<file path="src/rtl/clock_display_scanner_pkg.sv">
// rtl/clock_display_scanner_pkg.sv - shared constants and BCD helper for the HH:MM:SS display scanner
// Contents: segment codes {g,f,e,d,c,b,a}, digit count, field limits,
//           bcd_split() compare/subtract binary-to-BCD for values 0..69.
package clock_display_scanner_pkg;

  localparam logic [6:0] SEG_0    = 7'h3F;
  localparam logic [6:0] SEG_1    = 7'h06;
  localparam logic [6:0] SEG_2    = 7'h5B;
  localparam logic [6:0] SEG_3    = 7'h4F;
  localparam logic [6:0] SEG_4    = 7'h66;
  localparam logic [6:0] SEG_5    = 7'h6D;
  localparam logic [6:0] SEG_6    = 7'h7D;
  localparam logic [6:0] SEG_7    = 7'h07;
  localparam logic [6:0] SEG_8    = 7'h7F;
  localparam logic [6:0] SEG_9    = 7'h6F;
  localparam logic [6:0] SEG_DASH = 7'h40;
  localparam logic [6:0] SEG_OFF  = 7'h00;

  // Digit code the decoder renders as a dash.
  localparam logic [3:0] BCD_DASH = 4'hF;

  localparam int NUM_DIGITS = 6;
  localparam int MAX_HOUR   = 23;
  localparam int MAX_MINSEC = 59;

  // Returns {tens, units}. Subtracting 40, 20, 10 in turn covers every
  // in-range field value without a divider.
  function automatic logic [7:0] bcd_split(input logic [6:0] v);
    logic [6:0] r;
    logic [3:0] t;
    r = v;
    t = 4'd0;
    if (r >= 7'd40) begin
      r = r - 7'd40;
      t = t + 4'd4;
    end
    if (r >= 7'd20) begin
      r = r - 7'd20;
      t = t + 4'd2;
    end
    if (r >= 7'd10) begin
      r = r - 7'd10;
      t = t + 4'd1;
    end
    return {t, 4'(r)};
  endfunction

endpackage

</file>
<file path="src/rtl/seg7_decode.sv">
// rtl/seg7_decode.sv - combinational BCD digit to 7-segment decoder
// Ports: bcd in [3:0] digit (0..9, 4'hF = dash); seg out [6:0] {g,f,e,d,c,b,a}, active-high.
module seg7_decode
  import clock_display_scanner_pkg::*;
(
  input  logic [3:0] bcd,
  output logic [6:0] seg
);

  always_comb begin
    seg = SEG_OFF;
    case (bcd)
      4'd0:     seg = SEG_0;
      4'd1:     seg = SEG_1;
      4'd2:     seg = SEG_2;
      4'd3:     seg = SEG_3;
      4'd4:     seg = SEG_4;
      4'd5:     seg = SEG_5;
      4'd6:     seg = SEG_6;
      4'd7:     seg = SEG_7;
      4'd8:     seg = SEG_8;
      4'd9:     seg = SEG_9;
      BCD_DASH: seg = SEG_DASH;
      default:  seg = SEG_OFF;
    endcase
  end

endmodule

</file>
<file path="src/rtl/clock_display_scanner.sv">
// rtl/clock_display_scanner.sv - snapshots HOUR/MIN/SEC and scans them onto a 6-digit 7-segment display
// Ports: clock, reset (async active-low), enable (scan enable), load (snapshot strobe),
//        blank_lz (blank zero hour tens), HOUR[4:0], MIN/SEC[BITS-1:0] binary inputs,
//        SEG[6:0] segments, DIG[5:0] one-hot digit ([0]=sec units), frame_done pulse.
module clock_display_scanner
  import clock_display_scanner_pkg::*;
#(
  parameter int BITS     = 6,
  parameter int SCAN_DIV = 1000,
  parameter int DIV_W    = 16
) (
  input  logic            clock,
  input  logic            reset,
  input  logic            enable,
  input  logic            load,
  input  logic            blank_lz,
  input  logic [4:0]      HOUR,
  input  logic [BITS-1:0] MIN,
  input  logic [BITS-1:0] SEC,
  output logic [6:0]      SEG,
  output logic [5:0]      DIG,
  output logic            frame_done
);

  localparam logic [DIV_W-1:0] PRESC_LAST = DIV_W'(SCAN_DIV - 1);
  localparam logic [2:0]       IDX_LAST   = 3'(NUM_DIGITS - 1);
  localparam logic [4:0]       HOUR_MAX   = 5'(MAX_HOUR);
  localparam logic [BITS-1:0]  MINSEC_MAX = BITS'(MAX_MINSEC);

  logic [DIV_W-1:0] presc_q, presc_d;
  logic [2:0]       idx_q, idx_d;
  logic [4:0]       pend_hour_q, pend_hour_d;
  logic [BITS-1:0]  pend_min_q, pend_min_d;
  logic [BITS-1:0]  pend_sec_q, pend_sec_d;
  logic [4:0]       shown_hour_q, shown_hour_d;
  logic [BITS-1:0]  shown_min_q, shown_min_d;
  logic [BITS-1:0]  shown_sec_q, shown_sec_d;
  logic [6:0]       seg_q, seg_d;
  logic [5:0]       dig_q, dig_d;
  logic             frame_done_q, frame_done_d;

  logic       terminal;
  logic       boundary;
  logic       hour_ok, min_ok, sec_ok;
  logic [7:0] hour_bcd, min_bcd, sec_bcd;
  logic [3:0] digit;
  logic       blank;
  logic [6:0] dec_seg;

  seg7_decode u_dec (
    .bcd (digit),
    .seg (dec_seg)
  );

  always_comb begin
    terminal = enable && (presc_q == PRESC_LAST);
    boundary = terminal && (idx_q == IDX_LAST);

    // Prescaler and digit index freeze while disabled.
    presc_d = presc_q;
    idx_d   = idx_q;
    if (enable) begin
      if (terminal) begin
        presc_d = '0;
        idx_d   = (idx_q == IDX_LAST) ? 3'd0 : idx_q + 3'd1;
      end else begin
        presc_d = presc_q + 1'b1;
      end
    end

    pend_hour_d = load ? HOUR : pend_hour_q;
    pend_min_d  = load ? MIN  : pend_min_q;
    pend_sec_d  = load ? SEC  : pend_sec_q;

    // pend_*_d already carries a same-edge load, so a load on the boundary
    // edge reaches the shown snapshot directly.
    shown_hour_d = boundary ? pend_hour_d : shown_hour_q;
    shown_min_d  = boundary ? pend_min_d  : shown_min_q;
    shown_sec_d  = boundary ? pend_sec_d  : shown_sec_q;

    hour_ok  = shown_hour_q <= HOUR_MAX;
    min_ok   = shown_min_q  <= MINSEC_MAX;
    sec_ok   = shown_sec_q  <= MINSEC_MAX;
    hour_bcd = bcd_split(7'(shown_hour_q));
    min_bcd  = bcd_split(7'(shown_min_q));
    sec_bcd  = bcd_split(7'(shown_sec_q));

    digit = BCD_DASH;
    case (idx_q)
      3'd0:    digit = sec_ok  ? sec_bcd[3:0]  : BCD_DASH;
      3'd1:    digit = sec_ok  ? sec_bcd[7:4]  : BCD_DASH;
      3'd2:    digit = min_ok  ? min_bcd[3:0]  : BCD_DASH;
      3'd3:    digit = min_ok  ? min_bcd[7:4]  : BCD_DASH;
      3'd4:    digit = hour_ok ? hour_bcd[3:0] : BCD_DASH;
      3'd5:    digit = hour_ok ? hour_bcd[7:4] : BCD_DASH;
      default: digit = BCD_DASH;
    endcase

    // Only a real zero is blanked; an out-of-range hour keeps its dash.
    blank = blank_lz && (idx_q == IDX_LAST) && hour_ok && (hour_bcd[7:4] == 4'd0);

    seg_d        = (enable && !blank) ? dec_seg : SEG_OFF;
    dig_d        = enable ? (6'b1 << idx_q) : 6'b0;
    frame_done_d = boundary;
  end

  always_ff @(posedge clock or negedge reset) begin
    if (!reset) begin
      presc_q      <= '0;
      idx_q        <= 3'd0;
      pend_hour_q  <= '0;
      pend_min_q   <= '0;
      pend_sec_q   <= '0;
      shown_hour_q <= '0;
      shown_min_q  <= '0;
      shown_sec_q  <= '0;
      seg_q        <= SEG_OFF;
      dig_q        <= 6'b0;
      frame_done_q <= 1'b0;
    end else begin
      presc_q      <= presc_d;
      idx_q        <= idx_d;
      pend_hour_q  <= pend_hour_d;
      pend_min_q   <= pend_min_d;
      pend_sec_q   <= pend_sec_d;
      shown_hour_q <= shown_hour_d;
      shown_min_q  <= shown_min_d;
      shown_sec_q  <= shown_sec_d;
      seg_q        <= seg_d;
      dig_q        <= dig_d;
      frame_done_q <= frame_done_d;
    end
  end

  assign SEG        = seg_q;
  assign DIG        = dig_q;
  assign frame_done = frame_done_q;

endmodule
</file>
<file path="config.mk">
export PLATFORM = ihp-sg13g2
export DESIGN_NAME = clock_display_scanner
export DESIGN_NICKNAME = d
export VERILOG_FILES = /design/src/rtl/clock_display_scanner_pkg.sv /design/src/rtl/seg7_decode.sv /design/src/rtl/clock_display_scanner.sv
export SDC_FILE = /design/constraint.sdc
export NUM_CORES = 1
export LEC_CHECK = 0
export ABC_CLOCK_PERIOD_IN_PS = 2510
export BUFFER_PORTS_ARGS = -buffer_cell sg13g2_buf_2
export CAP_MARGIN = 20
export CORE_UTILIZATION = 30
export DETAILED_ROUTE_END_ITERATION = 8
export SKIP_LAST_GASP = 1
export SLEW_MARGIN = 20
export SYNTH_ARGS = -nofsm -noshare
export SYNTH_HDL_FRONTEND = slang
export SYNTH_HIERARCHICAL = 1
export SYNTH_SLANG_ARGS = --single-unit
</file>
<file path="constraint.sdc">
create_clock -name clock -period 2.51 [get_ports clock]
set_clock_uncertainty 0.2 [all_clocks]
set_input_delay 0.1255 -clock clock [delete_from_list [all_inputs] [get_ports clock]]
set_output_delay 0.1255 -clock clock [all_outputs]
set_load 0.005 [all_outputs]
</file>
* Yosys cells after proc, flatten, opt, wreduce, memory -nomap -nowiden *
Memory sizes are Yosys's and may differ from the RTL's.
Cells that the tools add are included.

operators by class
  add/sub/neg operators = 15
  magnitude comparators = 11
  equal/unequal tests = 6
  shift operators = 1
  multiplexer cells = 30
  reductions and logical operators = 10

operators by type and width
  cell                                                   count
  two-way mux 4 bit                                      14
  two-way mux 7 bit                                      6
  one-hot mux 4 bit (6 select lines)                     1
  >= comparator 7 x 4 -> 1 bit, second input constant    3
  two-way mux 6 bit                                      3
  adder 16 x 1 -> 16 bit, second input constant          1
  equality test 16 x 10 -> 1 bit, second input constant  1
  two-way mux 16 bit                                     1
  >= comparator 7 x 5 -> 1 bit, second input constant    2
  subtractor 6 x 6 -> 7 bit, second input constant       2
  subtractor 7 x 5 -> 7 bit, second input constant       2
  adder 4 x 1 -> 4 bit, second input constant            3
  >= comparator 6 bit, second input constant             2
  <= comparator 6 bit, second input constant             2
  subtractor 4 bit, second input constant                3
  two-way mux 3 bit                                      3
  adder 4 x 2 -> 4 bit, second input constant            2
  equality test 3 x 2 -> 1 bit, second input constant    2
  equality test 3 bit, second input constant             2
  logical AND 1 bit                                      6
  left shift 1 x 3 -> 6 bit, first input constant        1
  subtractor 5 x 5 -> 6 bit, second input constant       1
  >= comparator 5 bit, second input constant             1
  <= comparator 5 bit, second input constant             1
  8 further kinds                                        8

storage, ports and cells
  bits in registers = 67
  memory bits (read-only) = 112
  output and inout bits = 14
  logic and storage cells = 85
  memories = 1

memories
  name              words  bits a word  rd ports  clocked after memory_dff  wr ports  line               text
  (name not given)  16     7            1         0                         0         seg7_decode.sv:12  case (bcd)

* Logic depth before layout (Yosys ltp) *
Gate-level depths: netlist of run 1.
An unclocked memory read counts as a cell.

  depth after elaboration = 10
  depth in mapped cells = 11
  depth with buffers taken out = 9

* Modules after synthesis *
Netlist of run 1, hierarchy kept.

modules (own cells, without submodules)
  module                 instances  cells each  area each (µm²)
  clock_display_scanner  1          354         6352.0
  seg7_decode            1          22          203.2

* Worst setup path before layout of run 1 *
Ideal clock, no wire load.

  kind = register to register
  start point = register shown_sec_q[2]
  end point = register seg_q[3], in the netlist SEG[3]
  library setup time = 117 ps
  data arrival time = 1514 ps
  data required time = 2193 ps
  setup slack = 679 ps
  stages on the path, launching flop included = 11
  path buffers = 1
  cells stage by stage = dfrbpq_1 -> buf_1 -> nor2b_1 -> xnor2_1 -> a221oi_1 -> a221oi_1 -> nand4_1 -> or2_2 -> o21ai_1 -> nor2_1 -> and2_1

between the ends
  word-level cells in the longest chain between the ends = 10
  elaborated cells on any way between the ends = 20
  those cells by class = 5 x add/sub; 4 x order compare; 10 x mux; 1 x memory

RTL lines
  what                                                                              line                                                              text
  start: declaration                                                                clock_display_scanner.sv:37                                       logic [BITS-1:0] shown_sec_q, shown_sec_d;
  start signal: assignment                                                          clock_display_scanner.sv:128                                      shown_sec_q <= shown_sec_d;
  subtractor 6 x 6 -> 7 bit / >= comparator 6 bit (equally long branches)           clock_display_scanner_pkg.sv:34, clock_display_scanner_pkg.sv:33
  two-way mux 7 bit                                                                 clock_display_scanner_pkg.sv:33                                   if (r >= 7'd40) begin
  subtractor 7 x 5 -> 7 bit / >= comparator 7 x 5 -> 1 bit (equally long branches)  clock_display_scanner_pkg.sv:38, clock_display_scanner_pkg.sv:37
  two-way mux 7 bit / two-way mux 4 bit (equally long branches)                     clock_display_scanner_pkg.sv:37                                   if (r >= 7'd20) begin
  >= comparator 7 x 4 -> 1 bit, or another cell as far along                        clock_display_scanner_pkg.sv:41                                   if (r >= 7'd10) begin
  two-way mux 4 bit                                                                 clock_display_scanner_pkg.sv:41
  two-way mux 4 bit (on tied branches)                                              clock_display_scanner.sv:91, clock_display_scanner.sv:90
  one-hot mux 4 bit (6 select lines) (*)                                            clock_display_scanner.sv:89                                       case (idx_q)
  named net digit[1]                                                                clock_display_scanner.sv:46                                       logic [3:0] digit;
  memory read (16 x 7 bit) (*)                                                      --
  named net dec_seg[3]                                                              clock_display_scanner.sv:48                                       logic [6:0] dec_seg;
  two-way mux 7 bit (*)                                                             clock_display_scanner.sv:102                                      seg_d = (enable && !blank) ? dec_seg : SEG_OFF;
  named net seg_d[3]                                                                clock_display_scanner.sv:38                                       logic [6:0] seg_q, seg_d;
  end signal: assignment                                                            clock_display_scanner.sv:129                                      seg_q <= seg_d;
  end: declaration                                                                  clock_display_scanner.sv:38

The timed path passes the listed nets; every way through them passes the cells marked *.
A chain may end at the register's enable or synchronous reset.

* Worst setup path in the final report of run 1 *
  start point = register shown_min_q[5]
  end point = register seg_q[3], in the netlist SEG[3]

between the ends
  word-level cells in the longest chain between the ends = 10
  elaborated cells on any way between the ends = 20
  those cells by class = 5 x add/sub; 4 x order compare; 10 x mux; 1 x memory

RTL lines
  what                                                                              line                                                              text
  start: declaration                                                                clock_display_scanner.sv:36                                       logic [BITS-1:0] shown_min_q, shown_min_d;
  start signal: assignment                                                          clock_display_scanner.sv:127                                      shown_min_q <= shown_min_d;
  subtractor 6 x 6 -> 7 bit / >= comparator 6 bit (equally long branches)           clock_display_scanner_pkg.sv:34, clock_display_scanner_pkg.sv:33
  two-way mux 7 bit                                                                 clock_display_scanner_pkg.sv:33
  subtractor 7 x 5 -> 7 bit / >= comparator 7 x 5 -> 1 bit (equally long branches)  clock_display_scanner_pkg.sv:38, clock_display_scanner_pkg.sv:37
  two-way mux 7 bit / two-way mux 4 bit (equally long branches)                     clock_display_scanner_pkg.sv:37
  >= comparator 7 x 4 -> 1 bit, or another cell as far along                        clock_display_scanner_pkg.sv:41
  two-way mux 4 bit                                                                 clock_display_scanner_pkg.sv:41
  two-way mux 4 bit (on tied branches)                                              clock_display_scanner.sv:93, clock_display_scanner.sv:92
  one-hot mux 4 bit (6 select lines) (*)                                            clock_display_scanner.sv:89
  named net digit[1]                                                                clock_display_scanner.sv:46
  memory read (16 x 7 bit) (*)                                                      --
  named net dec_seg[3]                                                              clock_display_scanner.sv:48
  two-way mux 7 bit (*)                                                             clock_display_scanner.sv:102
  named net seg_d[3]                                                                clock_display_scanner.sv:38

Marked as above.

==> impl_metrics.csv, run 1 <==
group,metric,value,unit
power_and_ir_drop,power.leakage,0.871,uW
route,routedWlPerCell,22.9,um
timing,clock.fmax,494,MHz
min_path,holdPathStages,4,
final_layout,num_antenna_cells,0,
synth,netlist_area,6560,um2
worst_setup_path,worstSetupStartpoint,"shown_min_q[5]$_DFFE_PN0P_",
floorplan,floorplan.rows,38,
synth,yosysMostFrequentCell,"dfrbpq_1",
worst_setup_path,start_kind,"flip-flop",
final_layout,fin_area,8120,um2
route,ant_nets,0,
global_routing,grt_pass1_vias,3086,
timing,slew_viol_final,0,
timing,fin_tns_setup,0,ns
synth,synthTopCellsByCount,"dfrbpq_1 (67), mux2_1 (39), nor2_1 (28), nand2_1 (25), o21ai_1 (23)",
global_routing,antenna_found_initial,0,
global_routing,grt_most_used_layer,"Metal2",
worst_setup_path,reg2reg_from,"shown_min_q[5]$_DFFE_PN0P_",
floorplan,die_y,183,um
worst_setup_path,cp-end-kind,"flip-flop",
min_path,hold_path_startpoint,"blank_lz",
worst_setup_path,critPathRequiredTime,2.49,ns
worst_setup_path,reg2reg_depth,11,
clock_network,clock_path_buffers,2,
placed_design,placed_area,6900,um2
route,viasPerCell,6.02,
clock_network,numCtsBuffers,17,
timing,setup-violations-final,0,
power_and_ir_drop,ir_worst_vdd,4.95,mV
route,drc,0,
timing,rsz0062_at_grt,"false",
clock_network,cts_root_buffer,"buf_8",
synth,synth_nets,398,
worst_setup_path,cp_max_fo,8,
global_routing,grt_overflow,0,
timing,period_share,80.7,%
timing,fin_crit,2.03,ns
route,vias,2867,
route,drtIter0Drc,120,
worst_setup_path,arrival,2.01,ns
run_status,violations,"max-fanout violations",
synth,ys_types,28,
min_path,worstHoldPathType,"in2reg",
clock_network,clk_pin_slew,0.03,ns
global_routing,grt_max_degree,17,
synth,yosysWarnings,4,
final_layout,syn2layout_area_growth,23.8,%
placed_design,post-dp-hpwl,8250,um
power_and_ir_drop,finalPower,3080,uW
global_routing,use_metal2,10.7,%
timing,hold_viol,0,
synth,synthFlopType,"dfrbpq_1",
synth,synth_area_leaders,"dfrbpq_1 (50%), mux2_1 (11%), o21ai_1 (3.2%), nor2_1 (3.1%), xnor2_1 (3.1%)",
synth,post_synth.cell_area_avg,17.4,um2
synth,synth-seq-cells,67,
global_routing,grt_first_pass_wirelength,18000,um
floorplan,tapCellCount,0,
clock_network,cts_setup_buffers,0,
floorplan,die_area,33400,um2
global_routing,gr-usage-all-layers,4.62,%
flow_run,maxCapViolCount,0,
synth,synth_seq_area_share,50.1,%
placed_design,portBuffers,35,
placed_design,gp_congestion,0.481,
clock_network,clock-sinks,67,
final_layout,final_core_util,38.3,%
route,wl,10900,um
timing,worstMarginPinSlew,0.400,ns
clock_network,ctsResizeCount,0,
final_layout,layout-drive-gt1-share,11.6,%
route,firstDrtPassIters,4,
synth,synth_cells,376,
power_and_ir_drop,power_density,379,nW/um2
clock_network,clk_latency,0.29,ns
global_routing,grt_util_metal4,0.134,%
floorplan,die_width,183,um
global_routing,use_metal3,7.91,%
worst_setup_path,worstSetupPathType,"reg2reg",
clock_network,cts_tree,"done",
synth,synth_largest_area_cell,"dfrbpq_1",
synth,synth_top_area_share,50.1,%
run_status,outcome,"complete, but fails checks",
timing,drv_fanout,1,
floorplan,start_util,31.0,%
worst_setup_path,reg2reg_slack,0.48,ns
timing,slew_headroom,84.0,%
clock_network,cts_max_level,4,
final_layout,nets,487,
floorplan,pin_count,36,
floorplan,core,21200,um2
==> path summary, 6_finish.rpt <==
check                                        endpoint
hold reg to reg               presc_q[15]$_DFFE_PN0P_
min in group asynchronous            DIG[4]$_DFF_PN0_
setup reg to reg                     SEG[3]$_DFF_PN0_
hold / removal                       SEG[0]$_DFF_PN0_
max in group asynchronous  shown_min_q[2]$_DFFE_PN0P_
setup / recovery                     SEG[3]$_DFF_PN0_
==> cell families after synthesis <==
kind of cell	Yosys count	synth area share, %
AOI/OAI and AO/OA	62	9.74
xor gates and xnor gates	23	5.09
buffers and inverters	42	4.98
DFF	67	50.1
muxes	39	10.8
and+or+nand+nor	143	19.3
==> state kept, by name, summed over array words and instances (netlist names) <==
name          count
pend_hour_q       5
DIG               6
shown_hour_q      5
presc_q          16
pend_sec_q        6
shown_sec_q       6
idx_q             3
SEG               7
frame_done        1
pend_min_q        6
shown_min_q       6
==> repair_timing <==
action,in CTS,in global routing
hold buffers,24,0
hold endpoints to repair,55,0
endpoints found under the setup margin,0,0
==> worst max-delay path, cell delays in order, from the launching register on <==
cell,delay (ns)
dfrbpq_1,0.20
buf_1,0.14
buf_1,0.18
nor2b_1,0.08
nor2b_1,0.07
o21ai_1,0.07
a22oi_1,0.09
nand4_1,0.37
or2_2,0.26
o21ai_1,0.13
nor2_1,0.06
and2_1,0.07
==> cell usage in the layout, fill, tap and decap left out <==
master          n
inv_1          29
and2_1         20
nand3b_1        2
and4_1          2
a21o_1          1
nor4_2          1
xnor2_1        14
dlygate4sd3_1  24
buf_16         16
nand2b_1       11
mux2_1         39
nor4_1          2
buf_8           1
nand2_1        25
o21ai_1        23
buf_1          36
xor2_1          9
nor3_1          8
a21oi_1        20
nor2_1         28
nand3_1        11
a22oi_1         7
a221oi_1       11
buf_2          36
or2_2           1
nand4_1         7
or4_1           1
dfrbpq_1       67
nor2b_1        21
and3_1          3
==> routing by layer <==
metal   wire [um]  vias up
Metal1          -     1534
Metal2       5460     1294
Metal3       5220       39
Metal4        205        0
Metal5          0        -
==> report_power, final <==
group,switching (uW),internal (uW)
clock,386,967
sequential,36.3,1540
combinational,59.5,86.0
==> metrics by stage <==
stage | instances | hold WS [ns] | setup slack [ns]
6_report | 476 | 0.0651 | 0.485
3_5_place_dp | 422 | 0.0762 | 0.504
5_1_grt | 476 | 0.0774 | 0.319
3_3_place_gp | 422 | 0.0736 | 0.600
2_1_floorplan | 376 | 0.0225 | 0.679
4_1_cts | 476 | 0.0639 | 0.500
==> final cells by class <==
class / instances / area, um2
fillers: 1322 / 13100
flip-flops and latches: 67 / 3280
multi-input cells: 267 / 2950
repair buffers: 96 / 980
clock buffers: 17 / 749
inverters: 16 / 87.1
clock inverters: 13 / 70.8
Power figures use the tool's default switching activity.
==> run 2: changes to the inputs <==
--- a/config.mk
+++ b/config.mk
@@ -5,7 +5,7 @@
 export SDC_FILE = /design/constraint.sdc
 export NUM_CORES = 1
 export LEC_CHECK = 0
-export ABC_CLOCK_PERIOD_IN_PS = 2510
+export ABC_CLOCK_PERIOD_IN_PS = 1850
 export BUFFER_PORTS_ARGS = -buffer_cell sg13g2_buf_2
 export CAP_MARGIN = 20
 export CORE_UTILIZATION = 30
==> constraint.sdc (replaced) <==
create_clock -name clock -period 1.85 [get_ports clock]
set_clock_uncertainty 0.2 [all_clocks]
set_input_delay 0.0925 -clock clock [delete_from_list [all_inputs] [get_ports clock]]
set_output_delay 0.0925 -clock clock [all_outputs]
set_load 0.005 [all_outputs]
==> run 2 against run 1 <==
The run still ends with max-fanout violations unresolved. Combinational power rose by 29%. Critical endpoint is now SEG[5]$_DFF_PN0_. Via count rose by 0.94%. Critical path depth fell by 1. Sequential cell count did not move. Largest power group unchanged.
==> impl_metrics.csv, run 2 (same netlist as run 1, synthesis figures left out) <==
group,metric,value,unit
clock_network,numCtsBuffers,17,
final_layout,nets,495,
route,firstDrtPassIters,4,
run_status,outcome,"complete, but fails checks",
floorplan,start_util,31.0,%
worst_setup_path,start_kind,"flip-flop",
flow_run,maxCapViolCount,0,
route,wl_metal3,5180,um
route,drc,0,
global_routing,antenna_found_initial,0,
timing,slew_viol_final,0,
floorplan,die_area,33400,um2
floorplan,die_y,183,um
route,routedWlPerCell,23.1,um
final_layout,multiInputGateArea,2960,um2
route,wl,11200,um
route,ant_nets,0,
clock_network,cts_max_level,4,
placed_design,post-dp-hpwl,8530,um
route,viasPerCell,5.98,
worst_setup_path,r2r-end,"SEG[5]$_DFF_PN0_",
route,wl_metal2,5780,um
route,drtIter0Drc,192,
worst_setup_path,crit_slowest_cell,"or4_1",
run_status,violations,"max-fanout violations",
clock_network,cts_setup_buffers,0,
timing,period_share,96.1,%
global_routing,gr-usage-all-layers,4.82,%
worst_setup_path,worstSetupPathType,"reg2reg",
final_layout,regMostFlops,"presc_q",
placed_design,gp_congestion,0.485,
worst_setup_path,cp_cell_sequence,"nor2b_1, buf_1, nand3_1, o21ai_1, a221oi_1, or4_1, nand2b_1, nand2b_1, a221oi_1, and2_1",
worst_setup_path,reg2reg_from,"shown_sec_q[4]$_DFFE_PN0P_",
floorplan,floorplan.rows,38,
worst_setup_path,reg2reg_slack,0.07,ns
timing,hold_ws,0.0273,ns
floorplan,core,21200,um2
worst_setup_path,critPathMaxStageDelay,0.32,ns
worst_setup_path,critPathRequiredTime,1.84,ns
clock_network,clk_latency,0.31,ns
final_layout,layout-drive-gt1-share,13.8,%
final_layout,num_antenna_cells,0,
final_layout,seq_area,3280,um2
placed_design,dp_cells,434,
worst_setup_path,cp_max_fo,8,
clock_network,clk_pin_slew,0.03,ns
worst_setup_path,cp-end-kind,"flip-flop",
timing,hold_viol,0,
min_path,worstHoldPathType,"in2reg",
worst_setup_path,worstSetupStartpoint,"shown_sec_q[4]$_DFFE_PN0P_",
power_and_ir_drop,ir_worst_vdd,5.59,mV
worst_setup_path,endpoint,"SEG[5]$_DFF_PN0_",
clock_network,clock_path_buffers,2,
worst_setup_path,arrival,1.77,ns
worst_setup_path,reg2reg_depth,10,
clock_network,cts_root_buffer,"buf_8",
timing,fin_crit,1.78,ns
final_layout,final_common_cell,"dfrbpq_1",
route,vias,2894,
power_and_ir_drop,power_density,511,nW/um2
placed_design,portBuffers,35,
floorplan,die_width,183,um
clock_network,cts_tree,"done",
final_layout,nFillCells,1318,
global_routing,grt_max_degree,17,
final_layout,largest_reg_flops,16,
floorplan,tapCellCount,0,
timing,slew_headroom,86.9,%
timing,clock.fmax,562,MHz
clock_network,clock-sinks,67,
global_routing,grt_first_pass_wirelength,18400,um
final_layout,syn2layout_area_growth,24.8,%
power_and_ir_drop,power.leakage,0.866,uW
timing,drv_fanout,1,
final_layout,mostFrequentLayoutCells,"dfrbpq_1 (66), buf_2 (42), buf_1 (40), mux2_1 (39), inv_1 (29)",
route,route.metal4.wl,228,um
global_routing,grt_overflow,0,
floorplan,pin_count,36,
timing,rsz0062_at_grt,"true",
global_routing,grt_pass1_vias,3051,
timing,setup-violations-final,0,
timing,worstMarginPinSlew,0.329,ns
final_layout,layout.cells.non_filler,484,
-- run 2: cell count changes in the layout (fill, tap and decap cells not counted) --
cell / previous run / this run
buf_2: 36 / 42
buf_1: 36 / 40
dlygate4sd3_1: 24 / 20
nor2b_1: 21 / 19
nor2b_2: 0 / 2
and2_1: 20 / 19
and2_2: 0 / 1
buf_4: 0 / 1
buf_8: 1 / 2
dfrbpq_1: 67 / 66
dfrbpq_2: 0 / 1
-- run 2: how the worst min path moves through the flow --
stage | start | to | slack (ns) | cells after the start
CTS | blank_lz | SEG[5]$_DFF_PN0_ | 0.04 | 4
detailed placement | enable | DIG[5]$_DFF_PN0_ | 0.08 | 2
floorplan | reset | DIG[0]$_DFF_PN0_ | -0.01 | 0
global route | blank_lz | SEG[2]$_DFF_PN0_ | 0.006 | 4
finish | blank_lz | SEG[5]$_DFF_PN0_ | 0.03 | 4
global placement | presc_q[15]$_DFFE_PN0P_ | presc_q[15]$_DFFE_PN0P_ | 0.08 | 1
-- run 2: repair_timing --
item / 4_1_cts / 5_1_grt
hold endpoints to repair: 58 / 0
setup endpoints to repair: 0 / 8
hold buffers: 20 / 0
gates resized for setup: 0 / 8
-- run 2: critical path, delay by kind of cell, from the launching register on --
kind                   cells  cell delay [ns]
DFF                        1             0.24
buffers and inverters      1             0.13
and+or+nand+nor            6             0.85
AOI/OAI and AO/OA          3             0.27
-- run 2: layer usage --
metal	global-route usage (%)	vias to the layer above	share of wire [%]
Metal3	8.19	51	46
Metal2	11.4	1284	52
Metal5	0	-	0.071
Metal4	0	2	2.0
Metal1	-	1557	-
-- run 2: where the power goes --
| group | switching [uW] | internal (uW) | total (uW) |
|---|---|---|---|
| registers | 48.8 | 2090 | 2140 |
| logic | 78.8 | 109 | 188 |
| clock network | 534 | 1310 | 1850 |
-- run 2: cell type report --
type | count | share of cell area [%]
Clock buffer | 17 | 9.16
Clock inverter | 13 | 0.865
Inverter | 16 | 1.06
Multi-Input combinational cell | 267 | 36.1
Sequential cell | 67 | 40.1
Timing Repair Buffer | 104 | 12.7
-- run 2: per-stage QoR --
stage | setup slack, ns | power [uW] | util [%] | TNS (ns) | area, um2
after floorplan | 0.0192 | 2250 | - | 0 | 6560
after global placement | 0.120 | 2310 | 33.1 | 0 | 7010
after detailed placement | 0.0567 | 2320 | 33.1 | 0 | 7010
after CTS | 0.0574 | 4210 | 38.6 | 0 | 8160
after global routing | -0.00686 | 4320 | 38.7 | -0.00686 | 8180
final | 0.0718 | 4180 | 38.7 | 0 | 8180
